## config.mk

```make
export PLATFORM = asap7
export DESIGN_NAME = mem_arbiter
export DESIGN_NICKNAME = d
export VERILOG_FILES = /design/src/rtl/mem_arbiter.sv
export SDC_FILE = /design/constraint.sdc
export NUM_CORES = 1
export LEC_CHECK = 0
export ABC_AREA = 1
export BUFFER_PORTS_ARGS = -buffer_cell BUFx2_ASAP7_75t_R
export CAP_MARGIN = 20
export CORE_ASPECT_RATIO = 0.5
export CORE_MARGIN = 1.2
export CORE_UTILIZATION = 44
export CORNER = WC
export DETAILED_ROUTE_END_ITERATION = 16
export PLACE_DENSITY = 0.95
export SYNTH_ARGS = -nofsm -noshare
export SYNTH_HDL_FRONTEND = slang
export SYNTH_SLANG_ARGS = --single-unit
```

## constraint.sdc

```tcl
# times in ps, capacitances in fF
create_clock -name clk -period 890 [get_ports clk]
set_input_delay 44.5 -clock clk [delete_from_list [all_inputs] [get_ports clk]]
set_output_delay 44.5 -clock clk [all_outputs]
set_load 2 [all_outputs]
```

## src/rtl/mem_arbiter.sv

```systemverilog
// Two-requester round-robin arbiter in front of a single memory port.
// Requests pass through combinationally while granted; a wait counter aborts stalled transfers.
module mem_arbiter #(
    parameter int unsigned TIMEOUT = 255
) (
    input  logic        clk,
    input  logic        reset,
    input  logic        m0_valid,
    input  logic        m0_instr,
    input  logic [31:0] m0_addr,
    input  logic [31:0] m0_wdata,
    input  logic [3:0]  m0_wstrb,
    output logic        m0_ready,
    output logic [31:0] m0_rdata,
    input  logic        m1_valid,
    input  logic        m1_instr,
    input  logic [31:0] m1_addr,
    input  logic [31:0] m1_wdata,
    input  logic [3:0]  m1_wstrb,
    output logic        m1_ready,
    output logic [31:0] m1_rdata,
    output logic        mem_valid,
    output logic        mem_instr,
    output logic [31:0] mem_addr,
    output logic [31:0] mem_wdata,
    output logic [3:0]  mem_wstrb,
    input  logic        mem_ready,
    input  logic [31:0] mem_rdata,
    output logic        timeout
);

    typedef enum logic [1:0] {
        IDLE  = 2'd0,
        BUSY0 = 2'd1,
        BUSY1 = 2'd2
    } state_e;

    localparam logic [15:0] WCNT_LAST = 16'(TIMEOUT - 1);

    state_e      state_q, state_d;
    logic        last_q, last_d;
    logic [15:0] wcnt_q, wcnt_d;

    logic busy, sel, req_vld, done, tmo;

    always_comb begin
        busy    = (state_q != IDLE);
        sel     = (state_q == BUSY1);
        req_vld = sel ? m1_valid : m0_valid;
        // A dropped request masks both completion and timeout.
        done    = busy & req_vld & mem_ready;
        tmo     = busy & req_vld & ~mem_ready & (wcnt_q == WCNT_LAST);
    end

    always_comb begin
        mem_valid = 1'b0;
        mem_instr = 1'b0;
        mem_addr  = '0;
        mem_wdata = '0;
        mem_wstrb = '0;
        if (busy) begin
            mem_valid = sel ? m1_valid : m0_valid;
            mem_instr = sel ? m1_instr : m0_instr;
            mem_addr  = sel ? m1_addr  : m0_addr;
            mem_wdata = sel ? m1_wdata : m0_wdata;
            mem_wstrb = sel ? m1_wstrb : m0_wstrb;
        end
    end

    always_comb begin
        timeout  = tmo;
        m0_ready = (state_q == BUSY0) & (done | tmo);
        m1_ready = (state_q == BUSY1) & (done | tmo);
        m0_rdata = ((state_q == BUSY0) && done) ? mem_rdata : 32'h0;
        m1_rdata = ((state_q == BUSY1) && done) ? mem_rdata : 32'h0;
    end

    always_comb begin
        state_d = state_q;
        last_d  = last_q;
        wcnt_d  = wcnt_q;
        case (state_q)
            IDLE: begin
                wcnt_d = '0;
                if (m0_valid && m1_valid) state_d = last_q ? BUSY0 : BUSY1;
                else if (m0_valid)        state_d = BUSY0;
                else if (m1_valid)        state_d = BUSY1;
            end
            BUSY0, BUSY1: begin
                if (!req_vld) begin
                    state_d = IDLE;
                end else if (done || tmo) begin
                    state_d = IDLE;
                    last_d  = sel;
                end else if (wcnt_q != 16'hFFFF) begin
                    wcnt_d = wcnt_q + 16'd1;
                end
            end
            default: state_d = IDLE;
        endcase
    end

    always_ff @(posedge clk or negedge reset) begin
        if (!reset) begin
            state_q <= IDLE;
            last_q  <= 1'b1;
            wcnt_q  <= '0;
        end else begin
            state_q <= state_d;
            last_q  <= last_d;
            wcnt_q  <= wcnt_d;
        end
    end

endmodule

```

; Word level (Yosys, flattened, before mapping)
; Cells that the tools add are included.
[totals]
reg_bits = 19
elab_cells = 55
[classes]
n_addsub = 1
eq_ne = 9
n_mux = 23
n_bitwise = 8
reduce_logical = 11
[ops]
columns = operator, n
row1 = $mux W32, 6
row2 = $mux W16, 3
row3 = $pmux W16 S2, 1
row4 = $add A16 B1 Y16 const B, 1
row5 = $eq A16 B8 Y1 const B, 1
row6 = $ne A16 B16 Y1 const B, 1
row7 = $mux W2, 6
row8 = $mux W4, 2
row9 = $and A1 B1 Y1, 6
row10 = $ne A2 B2 Y1 const B, 3
row11 = $mux W1, 4
row12 = $ne A4 B4 Y1 const B, 1
row13 = $pmux W2 S2, 1
row14 = $reduce_and A4 Y1, 1
row15 = $reduce_bool A2 Y1, 2
row16 = $logic_and A1 B1 Y1, 3
row17 = $ne A3 B3 Y1 const B, 1
row18 = $reduce_and A3 Y1, 1
row19 = $eq A2 B1 Y1 const B, 1
row20 = $eq A2 B2 Y1 const B, 1
row21 = $logic_not A2 Y1, 1
row22 = $reduce_and A2 Y1, 1
row23 = $reduce_or A2 Y1, 1
row24 = $logic_or A1 B1 Y1, 1
row25 = 2 further kinds, 2

; Depth between registers and ports, before layout
; Gate-level depths: netlist of the first run.
[depth]
word_depth = 9
ltp_mapped = 11
mapped_depth_nobuf = 9

; Worst setup path before layout of the first run
; Ideal clock, no wire load.
[synth_path]
path_type = register to register
from = register wcnt_q[0]
to = register wcnt_q[14]
arrival_time_ps = 475.1
setup_slack_ps = 378.4
stages_incl_launch_ff = 11
n_path_buf = 2
synth_period_minus_slack_ps = 511.6
path_cell_list = DFFASRHQNx1 > NOR2x2 > NAND2x2 > NOR2x2 > NAND2x2 > AOI21x1 > BUFx6f > AOI21x1 > BUFx12f > NAND2x2 > NAND2x2
[synth_via]
elab_chain_cells = 5
[synth_rtl]
columns = item, line_no
row1 = "start, declared", 42  ; logic [15:0] wcnt_q, wcnt_d;
row2 = "start signal, assigned", 111  ; wcnt_q <= wcnt_d;
row3 = $add A16 B1 Y16 or $eq A16 B8 Y1 (tied branches), "96, 52"
row4 = $mux W16 or $and A1 B1 Y1 (tied branches), "95, 52"
row5 = $mux W16 or $logic_or A1 B1 Y1 (tied branches), 92  ; end else if (done || tmo) begin
row6 = $mux W16 or $ne A2 B2 Y1 (tied branches), n/a
row7 = $pmux W16 S2 or $reduce_and A4 Y1 (tied branches), n/a
; Parallel ways exist; a longest one is shown, timed or not. The select of a mux whose other input is x is not followed.
; A chain may end at the register's enable or synchronous reset.

; Worst setup path in the final report of the first run
[layout_path]
from = register state_q[0]
to = output port m0_rdata[16]
[layout_via]
elab_chain_cells = 6
[layout_rtl]
columns = item, line_no
row1 = "start, declared", 40  ; state_e state_q, state_d;
row2 = "start signal, assigned", 109  ; state_q <= state_d;
row3 = $eq A2 B2 Y1, 48  ; sel = (state_q == BUSY1);
row4 = $mux W1, 49  ; req_vld = sel ? m1_valid : m0_valid;
row5 = $and A1 B1 Y1 (2 in a row), 51  ; done = busy & req_vld & mem_ready;
row6 = $logic_and A1 B1 Y1 *, 74  ; m0_rdata = ((state_q == BUSY0) && done) ? mem_rdata : 32'h0;
row7 = $mux W32 *, 74
row8 = "end, declared", 14  ; output logic [31:0] m0_rdata,
; Mark *: on every way between the ends. The rest lies on a longest branch, timed or not.

==> results, run 1 <==
- The per-cell routed wire length is 2.375 um.
- The count of routing violations after the opening detailed-route iteration is between 90 and 100.
- The floorplan die width is 16.81 um.
- The die covers 161.4 sq um.
- The HPWL after detailed placement is 1606 um.
- In this design, the stage delay of the slowest critical-path cell is 130 ps.
- The total power is 0.2011 mW.
- The flow ran to the end, and the final reports show no timing, DRC or antenna violations.
- Setup violations remaining at the end of the flow were counted as 0.
- TritonCTS built the clock tree.
- The share of cells above drive strength 1 is 0.5089.
- In the synthesized netlist the dominant register cell turns out to be DFFASRHQNx1_ASAP7_75t_R.
- The number of sinks handled by clock tree synthesis is 19.
- The reported max-cap violation count is 0.
- For this run, the total global-route usage over all layers was measured as 0.1302.
- The clock skew after layout is 3.452 ps.
- The final-layout fill cell count is 479.
- The number of detailed-routing iterations run before antenna repair is 4.
- In the layout the commonest cells are 316 x BUFx2_ASAP7_75t_R, 92 x NOR2x1_ASAP7_75t_R, 69 x AO22x1_ASAP7_75t_R.
- The total net switching power is 0.1100 mW.
- The switching part of the total is 0.5471.
- The headroom to the max-slew limit is 0.1386.
- In this run the deepest clock path goes through 2 buffers.
- TritonCTS created 3 clock buffers.
- The leading cell type in the layout, fill and taps excluded is BUFx2_ASAP7_75t_R.
- For this run, design rule violations remaining after detail routing come to 0.
- In this run the number of H-tree levels came out at 1.
- The placeable core area is 100.8 sq um.
- The number of pins with negative max-slew slack in the final report is 0.
- From synthesis to final layout, the design area changed by 52.46%.
- The worst hold-check slack is between 3 and 4 ps.
- The number of setup buffers added after CTS is 0.
- Of the total synthesized cell area, the portion taken by full adders, half adders and majority gates is 0.
- STA classifies the critical path endpoint as a primary output.
- Dividing total power by cell area gives a power density of 2889 nW/um^2.
- The fraction of the mapped netlist area in compound gates is 0.3139.
- The port buffer count is 311.
- The maximum clock frequency is 1.487 GHz.
- Setup repair after global routing left no endpoint under its margin.
- The peak supply drop is 1245 uV.
- The net count of the finished layout is 907.
- Internal power comes to about 0.09 mW.
- Of the synthesized area, sequential elements account for 0.1577.
- Broken down by cell family, the worst path's largest delay share belongs to buffers and inverters.
- The critical path contains buffers and inverters numbering 4 combined.
- The critical path launch point type is a flop.
- The total count of hold-check failures in the final report is 0.
- The simple-gate share of the synthesized area is 0.3985.
- The worst hold path belongs to the class primary input to async pin.
- The pin count of the biggest net entering global routing is 71.
- The slew at the pin closest to its max-slew limit is between 200 and 300 ps.
- The clock network power share is 0.077.
- Once the clock tree was built, the resizer swapped 0 gates to a different size.
- The via count of the first global-routing pass came to 4900.
- The die outline height is about 9.6 um.
- Of the available clock period, the critical path in the final layout requires 0.7556.
- The accumulated negative setup slack is 0 ps.
- In the synthesized netlist, the number of instances is 418.
- Along the worst path, the maximum fanout reaches 32.
- The worst path needs 672.5 ps of the cycle, external delays included.
- Summing every instance area after synthesis gives around 46 sq um.
- The later pin in the worst-skew pair is clocked with a latency of 76 ps.
- The number of antenna diodes in the final layout is 0.
- The critical path start-end classification is flop to primary output.
- 312 I/O pins were placed.
- The combinational fraction of design power is 0.824.
- The clock slew at the register clock pins of the worst setup and hold paths is 36 ps.
- In the detailed route, the total length drawn on M4 is between 300 and 400 um.
- The arrival time of data at the critical path endpoint is roughly 630 ps.
- Summed over all nets, wire length on M3 after detailed routing comes to 754 um.
- In this run the core area contains 26 standard-cell rows.
- The CTS root buffer is BUFx4_ASAP7_75t_R.
- For this block, the routed nets add up to 1860 um of wire.
- The share of total power dissipated in sequential elements is 0.100.
- The post-synthesis xor/xnor area fraction is 0.01405.
- The final route contains around 5400 vias.
- The total overflow left after global routing is 0.
- The count of antenna-violating nets left after detailed routing is 0.
- The number of buffers inserted for hold repair after clock tree synthesis is 1.
- After detailed routing, the wire length on M2 is 527 um.
- Setup slack closes at around 220 ps.
- Counting distinct cell types in the post-synthesis netlist gives 24.
- At the worst endpoint, the required time is 846 ps.
- For this run, the number of Yosys warnings is 1.
- The global placement routability congestion is 0.6137.
- At the placement stage, the worst setup path has a slack of 253.4 ps.
- The async set-or-reset flop fraction in the synthesized netlist is 1.000.
- The library cell contributing the largest single delay on the critical path is BUFx2_ASAP7_75t_R.
- Walking the worst path, the cells encountered are INVx2 -> OAI21x1 -> AOI21x1 -> INVx2 -> OR3x1 -> BUFx2 -> NOR2x1 -> BUFx2.
- The initial core utilization is 0.4529.
- The static leakage is between 800 and 900 nW.
- After synthesis the netlist holds a flip-flop and latch count of 19.
- After synthesis, the largest family of logic cells by area is simple AND/OR/NAND/NOR gates.
- The first-pass GRT wire length is 2621 um.
- The via density per instance is 6.889.
- The average instance area after synthesis is 0.1092 sq um.
[synth_stat cells (all sizes together) (4+ instances only)]
library cell	number	area (sq um)
AND2	9	0.7873
AND3	4	0.3499
AO21	4	0.3499
AO22	69	9.054
AOI21	14	1.633
BUF	29	2.377
DFFASRHQN	19	7.203
INV	65	2.872
NAND2	60	6.590
NAND3	5	0.8019
NOR2	95	8.486
OA21	6	0.6124
OAI21	23	2.683
OR3	4	0.3499
XOR2	4	0.6415
[per-stage QoR]
step	std cells	util	cell area (sq um)
after floorplan	436	-	46.45
after global placement	776	0.6818	68.74
after detailed placement	776	0.6818	68.74
after CTS	781	0.6875	69.33
after global routing	783	0.6904	69.62
final	783	0.6904	69.62
[flip-flops by register name (all words and copies together), names as in the netlist]
name,flops
last_q,1
wcnt_q,16
state_q,2
[layer usage]
layer / global-route usage / share of wire / vias up
M1: - / - / 1975
M6: 0 / 0 / 0
M2: 0.2493 / 0.28 / 2583
M7: 0 / 0 / -
M3: 0.2347 / 0.41 / 577
M5: 0.08278 / 0.14 / 0
M4: 0.07681 / 0.17 / 259
[worst reg2reg max path, stage delays in order (launching register included)]
cell	delay, ps
DFFASRHQNx1_ASAP7_75t_R	117
INVx2_ASAP7_75t_R	46
NAND2x1_ASAP7_75t_R	38
AND2x2_ASAP7_75t_R	85
INVx1_ASAP7_75t_R	73
AOI21x1_ASAP7_75t_R	116
BUFx3_ASAP7_75t_R	94
NAND2x2_ASAP7_75t_R	30
NAND2x2_ASAP7_75t_R	18
[worst paths after layout]
path / endpoint / depth (start not counted) / slack, ps / startpoint
worst max-delay path: m0_rdata[16] / 8 / 217 / state_q[0]
worst min-delay path: wcnt_q[7] / 2 / 4 / reset
worst max register to register: wcnt_q[0] / 8 / 249 / state_q[0]
worst min register to register: last_q / 1 / 89 / last_q
max in group asynchronous: last_q / 2 / 813 / reset
min in group clk: state_q[1] / 5 / 36 / mem_ready
[logic make-up after synthesis]
family          Yosys count
compound gates          116
xor+xnor                  4
buf+inv                  94
flops                    19
other cells               1
simple gates            184
[power by group through the flow]
| stage | logic [mW] | clock network [mW] | registers, mW |
|---|---|---|---|
| after floorplan | 0.113 | 0 | 0.0201 |
| after global placement | 0.162 | 0 | 0.0203 |
| after detailed placement | 0.164 | 0 | 0.0205 |
| after CTS | 0.164 | 0.0154 | 0.0201 |
| after global routing | 0.173 | 0.0161 | 0.0202 |
| final | 0.166 | 0.0155 | 0.0200 |
[final cells by class]
| class | count | area [sq um] | share of cell area |
|---|---|---|---|
| inverters | 65 | 2.887 | 0.04147 |
| multi-input cells | 304 | 33.17 | 0.4764 |
| tie cells | 19 | 0.8311 | 0.01194 |
| repair buffers | 320 | 23.50 | 0.3376 |
| clock buffers | 4 | 0.5103 | 0.007330 |
| well taps | 52 | 1.516 | 0.02178 |
| flip-flops and latches | 19 | 7.203 | 0.1035 |
Note: power is estimated with default switching activity, not from simulation.
==> inputs of run 2 (changes only) <==
==> config.mk (replaced) <==
export PLATFORM = asap7
export DESIGN_NAME = mem_arbiter
export DESIGN_NICKNAME = d
export VERILOG_FILES = /design/src/rtl/mem_arbiter.sv
export SDC_FILE = /design/constraint.sdc
export NUM_CORES = 1
export LEC_CHECK = 0
export ABC_AREA = 0
export BUFFER_PORTS_ARGS = -buffer_cell BUFx2_ASAP7_75t_R
export CAP_MARGIN = 20
export CORE_ASPECT_RATIO = 0.5
export CORE_MARGIN = 1.2
export CORE_UTILIZATION = 33
export CORNER = WC
export DETAILED_ROUTE_END_ITERATION = 16
export PLACE_DENSITY = 0.89
export SYNTH_ARGS = -nofsm -noshare
export SYNTH_HDL_FRONTEND = slang
export SYNTH_SLANG_ARGS = --single-unit
==> constraint.sdc (replaced) <==
# times in ps, capacitances in fF
create_clock -name clk -period 560 [get_ports clk]
set_input_delay 28 -clock clk [delete_from_list [all_inputs] [get_ports clk]]
set_output_delay 28 -clock clk [all_outputs]
set_load 2 [all_outputs]
==> run 2 against run 1 <==
  * Worst setup slack lost 190 ps
  * Non-clock buffer count grew 5
  * Sequential share of layout area grew 2.1 points
  * First-iteration DRC count grew 19%
  * Combinational power shrank 10%
  * Final cell count shrank 17%
  * Global-route usage shrank 1.5 points
  * Clock skew grew 1.5 ps
  * Worst hold slack gained 0.90 ps
  * Clock power grew 20%
  * Synthesized cell count shrank 30%
==> results, run 2 <==
- The flow ran to the end, and the final reports show no timing, DRC or antenna violations.
- The initial core utilization is 0.3423.
- The leading cell type in the layout, fill and taps excluded is BUFx2_ASAP7_75t_R.
- The cell row count is 26.
- The per-cell routed wire length is 2.603 um.
- The first-pass GRT wire length is 2348 um.
- Counting flops and latches in the post-synthesis netlist gives 19.
- After synthesis, the mean cell area works out to around 0.12 sq um.
- Setup repair after global routing left no endpoint under its margin.
- Compared with the post-synthesis result, the final layout area differs by 67.42%.
- The sum of overflow across all layers after global routing is 0.
- Once layout is complete, the utilization of the core stands at 0.5730.
- The number of distinct library cells after synthesis is 33.
- The port buffer count is 311.
- Walking the worst path, the cells encountered are INVx4 -> BUFx2 -> AND3x1 -> BUFx2.
- Adding up every negative setup slack in the final design gives 0 ps.
- The routed layout has 4800 vias.
- The critical path start-end classification is flop to primary output.
- Clock-pin slew was measured on the worst setup and hold paths at 31 ps.
- The combined global-route utilization of all metal layers is 0.1152.
- Detailed routing placed a total of roughly 730 um of wire on M3.
- The placeable core area is about 100 sq um.
- The reported max-cap violation count is 0.
- STA puts the critical path data arrival time at between 500 and 600 ps.
- Setup violations remaining at the end of the flow were counted as 0.
- The worst setup path is captured at a primary output.
- The floorplan step set the die width to approximately 17 um.
- Of the post-synthesis cell area, the dominant cell type holds 0.2614.
- The tightest min-delay check is of the primary input to async pin type.
- Entering global routing, the biggest net connects a little over 70 pins.
- The cell that appears most often on the critical path is BUFx2_ASAP7_75t_R.
- The async set-or-reset flop fraction in the synthesized netlist is 1.000.
- The cell sitting at the root of the clock tree is a BUFx4_ASAP7_75t_R.
- At the end of the flow, the number of nets in the layout was roughly 780.
- Summing every instance area after synthesis gives 34.64 sq um.
- The flip-flop count of the largest register after layout is 16.
- Once detail routing completed, the nets flagged for antenna violations numbered 0.
- In the layout the commonest cells are 325 x BUFx2_ASAP7_75t_R, 74 x AND3x1_ASAP7_75t_R, 69 x AO22x1_ASAP7_75t_R.
- The number of pins with negative max-slew slack in the final report was 0.
- At the end of routability-driven placement, the weighted congestion stood at 0.6164.
- At the worst endpoint, the required time is 532 ps.
- Once detailed placement completed, the half-perimeter wirelength came to roughly 1500 um.
- The finished cells cover 58.00 sq um.
- The worst slack at placement is 42.31 ps.
- The count of synthesis-stage warnings from yosys is 1.
- For the worst-skew pair, the clock arrives at the later sink with an insertion delay of 74 ps.
- For this run, the slowest stage of the critical path takes around 140 ps.
- For the pin with the worst max-slew slack, the measured transition is 283.0 ps.
- The static leakage is 734.4 nW.
- Buffers inserted during clock tree synthesis total 3.
- The count of routing violations after the opening detailed-route iteration is between 100 and 150.
- The cell accounting for the most synthesized area is AO22x1_ASAP7_75t_R.
- The floorplan step defined a die boundary enclosing 162.9 sq um.
- After detailed routing, the number of remaining DRC violations is 0.
- Power spread over the standard cell area amounts to between 3000 and 4000 nW/um^2.
- Timing would allow up to 1.868 GHz.
- The total count of hold-check failures in the final report is 0.
- wcnt_q holds more flip-flops than any other register.
- Among all cell types in the netlist, the one instantiated most often is AND3x1_ASAP7_75t_R.
- The largest registers in the layout are wcnt_q x16, state_q x2, last_q x1.
- The worst-case IR drop observed on VDD is about 1000 uV.
- In this run the worst path has a maximum fanout of 71.
- On the critical path, the stage with the largest delay is an instance of DFFASRHQNx1_ASAP7_75t_R.
- The maximum count of clock buffers along a single path is 2.
- The routed design has approximately 1700 um of wire.
- The antenna cell count is 0.
- In the final layout, the share of cells above drive strength 1 is 0.5867.
- The pre-antenna-repair detailed-routing pass consisted of 3 iterations.
- CTS built an H-tree with a depth of 1.
- The via count of the first global-routing pass came to roughly 4400.
- The post-layout minimum cycle time is 535.2 ps.
- After detailed routing, the number of vias per cell comes to 7.362.
- In the post-route analysis, the smallest setup slack over all paths is between 20 and 25 ps.
- The number of sinks handled by clock tree synthesis is 19.
- The wire length on M4 is 233 um.
- Among all flip-flop cells after synthesis, the most frequent one is DFFASRHQNx1_ASAP7_75t_R.
- In this run the tightest slew margin relative to its limit is 0.1156.
- The clock skew after layout is 4.903 ps.
- In this run the count of I/O pins placed on the die edge is 312.
- The critical path launch point type is a flop.
- The placed standard-cell area is 57.10 sq um.
- Dividing the final minimum period by the clock period gives 0.9558.
- The detailed router put a total of 442 um of wire on M2.
- The synthesized netlist cell count is 292.
- The share of the Yosys chip area taken by registers is 0.2079.
- The die outline height is 9.645 um.
- Ranked by instance count, the synthesized netlist is headed by 74 x AND3x1_ASAP7_75t_R, 69 x AO22x1_ASAP7_75t_R, 33 x BUFx2_ASAP7_75t_R, 19 x DFFASRHQNx1_ASAP7_75t_R, 12 x INVx1_ASAP7_75t_R.
- TritonCTS built the clock tree.
- By area the synthesized netlist is led by AO22x1_ASAP7_75t_R 26%, DFFASRHQNx1_ASAP7_75t_R 21%, AND3x1_ASAP7_75t_R 19%.
- In this run the top signal layer used is M5.
-- run 2: cell count changes in the layout (fill, tap and decap cells not counted), moves of 9 or more --
cell,previous run,this run
AND3x1_ASAP7_75t_R,4,74
AOI21x1_ASAP7_75t_R,14,4
BUFx2_ASAP7_75t_R,316,325
INVx1_ASAP7_75t_R,62,12
NAND2x1_ASAP7_75t_R,37,3
NAND2x2_ASAP7_75t_R,23,0
NOR2x1_ASAP7_75t_R,92,10
OAI21x1_ASAP7_75t_R,23,2
-- run 2: power breakdown --
part | internal (mW) | switching, mW | total (mW) | leakage (nW)
clock network | 0.00893 | 0.00967 | 0.0186 | 5.89
registers | 0.0231 | 0.00300 | 0.0261 | 36.0
logic | 0.0697 | 0.0786 | 0.149 | 692
-- run 2: worst paths after layout --
path | from | end | slack [ps] | cells past startpoint
max | state_q[0] | m0_ready | 25 | 4
min | reset | last_q | 5 | 4
max reg2reg | wcnt_q[14] | wcnt_q[12] | 41 | 6
min reg2reg | last_q | last_q | 93 | 1
max in group asynchronous | reset | state_q[0] | 453 | 5
min in group clk | m1_valid | state_q[1] | 10 | 3
-- run 2: metrics by stage --
step | total power [mW] | cells | hold slack (ps)
floorplan | 0.1180 | 310 | -14.84
detailed placement | 0.1749 | 641 | 54.19
global placement | 0.1737 | 641 | 53.87
finish | 0.1937 | 652 | 4.893
CTS | 0.1937 | 651 | 3.706
global route | 0.2011 | 652 | 4.233
-- run 2: layer usage --
metal / GRT usage / vias to the layer above
M5: 0.09142 / 0
M6: 0 / 0
M1: - / 1726
M2: 0.2127 / 2239
M7: 0 / -
M3: 0.2194 / 540
M4: 0.04549 / 295
-- run 2: cells by family (layout without fill, tap and decap cells) --
group                  Yosys count  in the layout  synth area share
flip-flops                      19             19            0.2079
other                            1             19          0.001263
buffers and inverters           53            343            0.1073
AND/OR/NAND/NOR                111            111            0.2921
AO/OA/AOI/OAI                  108            108            0.3914
-- run 2: timing repair --
item	CTS	global route
setup buffers	0	1
endpoints found under the hold margin	21	0
gates resized for setup	0	1
hold buffers	6	0
setup endpoints to repair	0	1
-- run 2: final cells by class --
| cell class | instances | area [sq um] |
|---|---|---|
| fill | 549 | 43.22 |
| timing repair buffer | 325 | 23.71 |
| multi-input combinational | 219 | 23.69 |
| sequential | 19 | 7.203 |
| tap | 52 | 1.516 |
| tie | 19 | 0.8311 |
| inverter | 14 | 0.6707 |
| clock buffer | 4 | 0.3791 |
-- run 2: worst max-delay path: cells and delay by family (launching register included) --
family        cells  cell delay, ps
flops             1             142
simple gates      1              87
buf+inv           3             199
==> inputs of run 3 (changes only) <==
--- a/config.mk
+++ b/config.mk
@@ -10,10 +10,10 @@
 export CAP_MARGIN = 20
 export CORE_ASPECT_RATIO = 0.5
 export CORE_MARGIN = 1.2
-export CORE_UTILIZATION = 33
+export CORE_UTILIZATION = 40
 export CORNER = WC
 export DETAILED_ROUTE_END_ITERATION = 16
-export PLACE_DENSITY = 0.89
+export PLACE_DENSITY = 0.95
 export SYNTH_ARGS = -nofsm -noshare
 export SYNTH_HDL_FRONTEND = slang
 export SYNTH_SLANG_ARGS = --single-unit
==> constraint.sdc (replaced) <==
# times in ps, capacitances in fF
create_clock -name clk -period 640 [get_ports clk]
set_input_delay 32 -clock clk [delete_from_list [all_inputs] [get_ports clk]]
set_output_delay 32 -clock clk [all_outputs]
set_load 2 [all_outputs]
==> run 3 against run 2 <==
  * Sequential share of layout area is 0.075 points higher
  * Critical path type unchanged
  * Die area shrank 14%
  * Largest power group unchanged
  * Wire length decreased by 0.53%
  * Sequential power shrank 7%
==> results, run 3 (same netlist as run 2, synthesis figures left out) <==
- The post-layout minimum cycle time is 582.9 ps.
- Measured against its own limit, the worst slew margin works out to 0.1008.
- The post-cts resize count is 0.
- STA puts the critical path data required time at 608 ps.
- The root buffer cell chosen for the clock tree is BUFx4_ASAP7_75t_R.
- The share of total power dissipated in the clock network is 0.118.
- The maximum clock frequency is between 1.5 and 2 GHz.
- In the global route stage, M3 resource usage came out at 0.2510.
- The sum of overflow across all layers after global routing is 0.
- The routed layout has between 4000 and 5000 vias.
- The critical path launch point type is a flop.
- The switching part of the total is 0.4608.
- The first global-routing pass estimated 2368 um of wire.
- The global routing stage identified its most utilized layer as M2.
- For this design the static power due to leakage is 732.3 nW.
- The leading cell type in the layout, fill and taps excluded is BUFx2_ASAP7_75t_R.
- The die is 15.56 um wide.
- The slew at the pin closest to its max-slew limit is about 290 ps.
- The top fanout value on the critical path is 11.
- The worst setup path is of the flop to primary output kind.
- The I/O pin count is between 300 and 400.
- Dividing the final minimum period by the clock period gives 0.9108.
- The register with the most flip-flops in the final layout is wcnt_q.
- The reported max-cap violation count is 0.
- The clock skew after layout is 4.055 ps.
- The final-layout fill cell count is around 420.
- In the global route stage, M4 resource usage came out at 0.05879.
- The combined buffer and inverter count along the critical path is 2.
- The cell row count is 23.
- The highest cell delay on the worst timing path is roughly 140 ps.
- The clock slew at the register clock pins of the worst setup and hold paths is 32 ps.
- The via count of the first global-routing pass is 4290.
- 0 antenna diodes ended up in the layout.
- In the routed layout, each cell is associated on average with a via count of roughly 7.5.
- Buffers inserted during clock tree synthesis total 3.
- The detailed-route DRC error count is 0.
- For this design, the slowest cell found on the critical path is DFFASRHQNx1_ASAP7_75t_R.
- The core region is ~81 sq um.
- The total routed wire length on the M2 layer is 440 um.
- STA classifies the critical path endpoint as a primary output.
- The placed cell count is 632.
- The overall routed net length is 1688 um.
- The final layout net count is 772.
- The maximum level of the CTS H-tree is 1.
- In the final layout, the multi-input gates occupy 23.68 sq um.
- The power per unit of standard cell area is 2987 nW/um^2.
- Measured in cells, the most critical reg-to-reg path has a length of 6.
- Of the total power, combinational logic draws 0.741.
- The combined global-route utilization of all metal layers is 0.1345.
- The flow ran to the end, and the final reports show no timing, DRC or antenna violations.
- The wire length on M4 is 276 um.
- The top cell types in the final layout, fill and taps aside, are 320 x BUFx2_ASAP7_75t_R, 74 x AND3x1_ASAP7_75t_R, 69 x AO22x1_ASAP7_75t_R.
- The area growth from synthesis to layout is 66.41%.
- The signal on the critical path passes through INVx2 -> AND3x1 -> AO21x1 -> AND2x2 -> AND3x1 -> BUFx2.
- The count of antenna-violating nets left after detailed routing is 0.
- The sequential group share of total power is 0.141.
- The pre-antenna-repair detailed-routing pass consisted of 4 iterations.
- At the later pin of the worst-skew pair, clock insertion delay measures around 74 ps.
- The total count of hold-check failures in the final report is 0.
- Of the cells placed in the final design, the portion with a size suffix greater than 1 is 0.5822.
- Entering global routing, the biggest net connects about 70 pins.
- The arrival time of data at the critical path endpoint is 551 ps.
- The total net switching power is 0.07935 mW.
- The number of sinks handled by clock tree synthesis is 19.
- The internal power of the cells totals 0.09213 mW.
- After legalization and detailed placement, the total HPWL measured 1445 um.
- The cell family contributing the most delay on the critical path is simple AND/OR/NAND/NOR gates.
- The die is approximately 9.0 um tall.
- The initial utilization of the core area, before any placement, comes to 0.4269.
- TritonCTS built the clock tree.
- The flip-flop count of the largest register after layout is 16.
- Across the whole layout, storage elements account for 7.203 sq um.
- For this block, the initial DRC count from the detailed router was 150.
- In the global route stage, M2 resource usage came out at 0.2570.
- Setup repair after global routing left no endpoint under its margin.
- The per-cell routed wire length is 2.629 um.
- The cell that appears most often on the critical path is AND3x1_ASAP7_75t_R.
- The largest registers in the layout are wcnt_q x16, state_q x2, last_q x1.
- The maximum count of clock buffers along a single path is 2.
- The total length of routed M3 wires is 720 um.
- The congestion estimate from routability-driven global placement came to 0.6327.
- The peak supply drop is around 1800 uV.
- The critical path crosses 6 cells after its start point.
- Once layout is complete, the cells apart from fillers number 642.
- The final-report setup violation count is 0.
- The port buffer count is 311.
- The number of pins with negative max-slew slack in the final report is 0.
- The floorplan step defined a die boundary enclosing 139.7 sq um.
- The tightest min-delay check is of the primary input to async pin type.
- The accumulated negative setup slack is 0 ps.
run 3: cell count changes in the layout (fill, tap and decap cells not counted), sizes merged:
cell / before / now
BUF: 329 / 325
run 3: power by group through the flow:
stage / Sequential, mW / Combinational (mW) / Clock [mW]
final: 0.0242 / 0.128 / 0.0203
after detailed placement: 0.0246 / 0.126 / 0
after floorplan: 0.0226 / 0.0807 / 0
after CTS: 0.0241 / 0.127 / 0.0203
after global placement: 0.0244 / 0.125 / 0
after global routing: 0.0244 / 0.133 / 0.0210
run 3: repair_timing:
item	4_1_cts	5_1_grt
endpoints found under the hold margin	21	0
setup endpoints to repair	0	0
setup buffers	0	0
hold buffers	6	0
run 3: routing by layer:
metal	up-vias	share of wire
M5	0	0.15
M3	605	0.43
M2	2254	0.26
M6	0	0
M1	1718	-
M7	-	0
M4	257	0.16
run 3: worst min-delay path, stage by stage:
cell,delay [ps]
BUFx2_ASAP7_75t_R,19
BUFx2_ASAP7_75t_R,23
BUFx2_ASAP7_75t_R,23
BUFx2_ASAP7_75t_R,30
run 3: area by class of cell:
class,count,share of cell area
Tap cell,46,0.02327
Multi-Input combinational cell,219,0.4107
Tie cell,19,0.01442
Clock buffer,4,0.008852
Sequential cell,19,0.1249
Inverter,14,0.01163
Timing Repair Buffer,321,0.4062
run 3: path summary, 6_finish.rpt:
kind / slack, ps / end / start
max: 57 / m0_ready / state_q[1]
min: 8 / last_q / reset
max reg2reg: 102 / wcnt_q[12] / state_q[1]
min reg2reg: 92 / wcnt_q[15] / wcnt_q[15]
max in group asynchronous: 532 / state_q[0] / reset
min in group clk: 14 / state_q[0] / m0_valid
run 3: metrics by stage:
stage | power [mW] | worst slack, ps | hold WS (ps) | area, sq um | util
global placement | 0.1498 | 116.3 | 57.92 | 56.70 | 0.6987
CTS | 0.1713 | 61.49 | 7.940 | 57.65 | 0.7104
detailed placement | 0.1507 | 108.3 | 58.06 | 56.70 | 0.6987
global route | 0.1783 | 37.81 | 9.949 | 57.65 | 0.7104
finish | 0.1722 | 57.09 | 7.714 | 57.65 | 0.7104
floorplan | 0.1033 | 141.9 | -10.84 | 35.43 | -
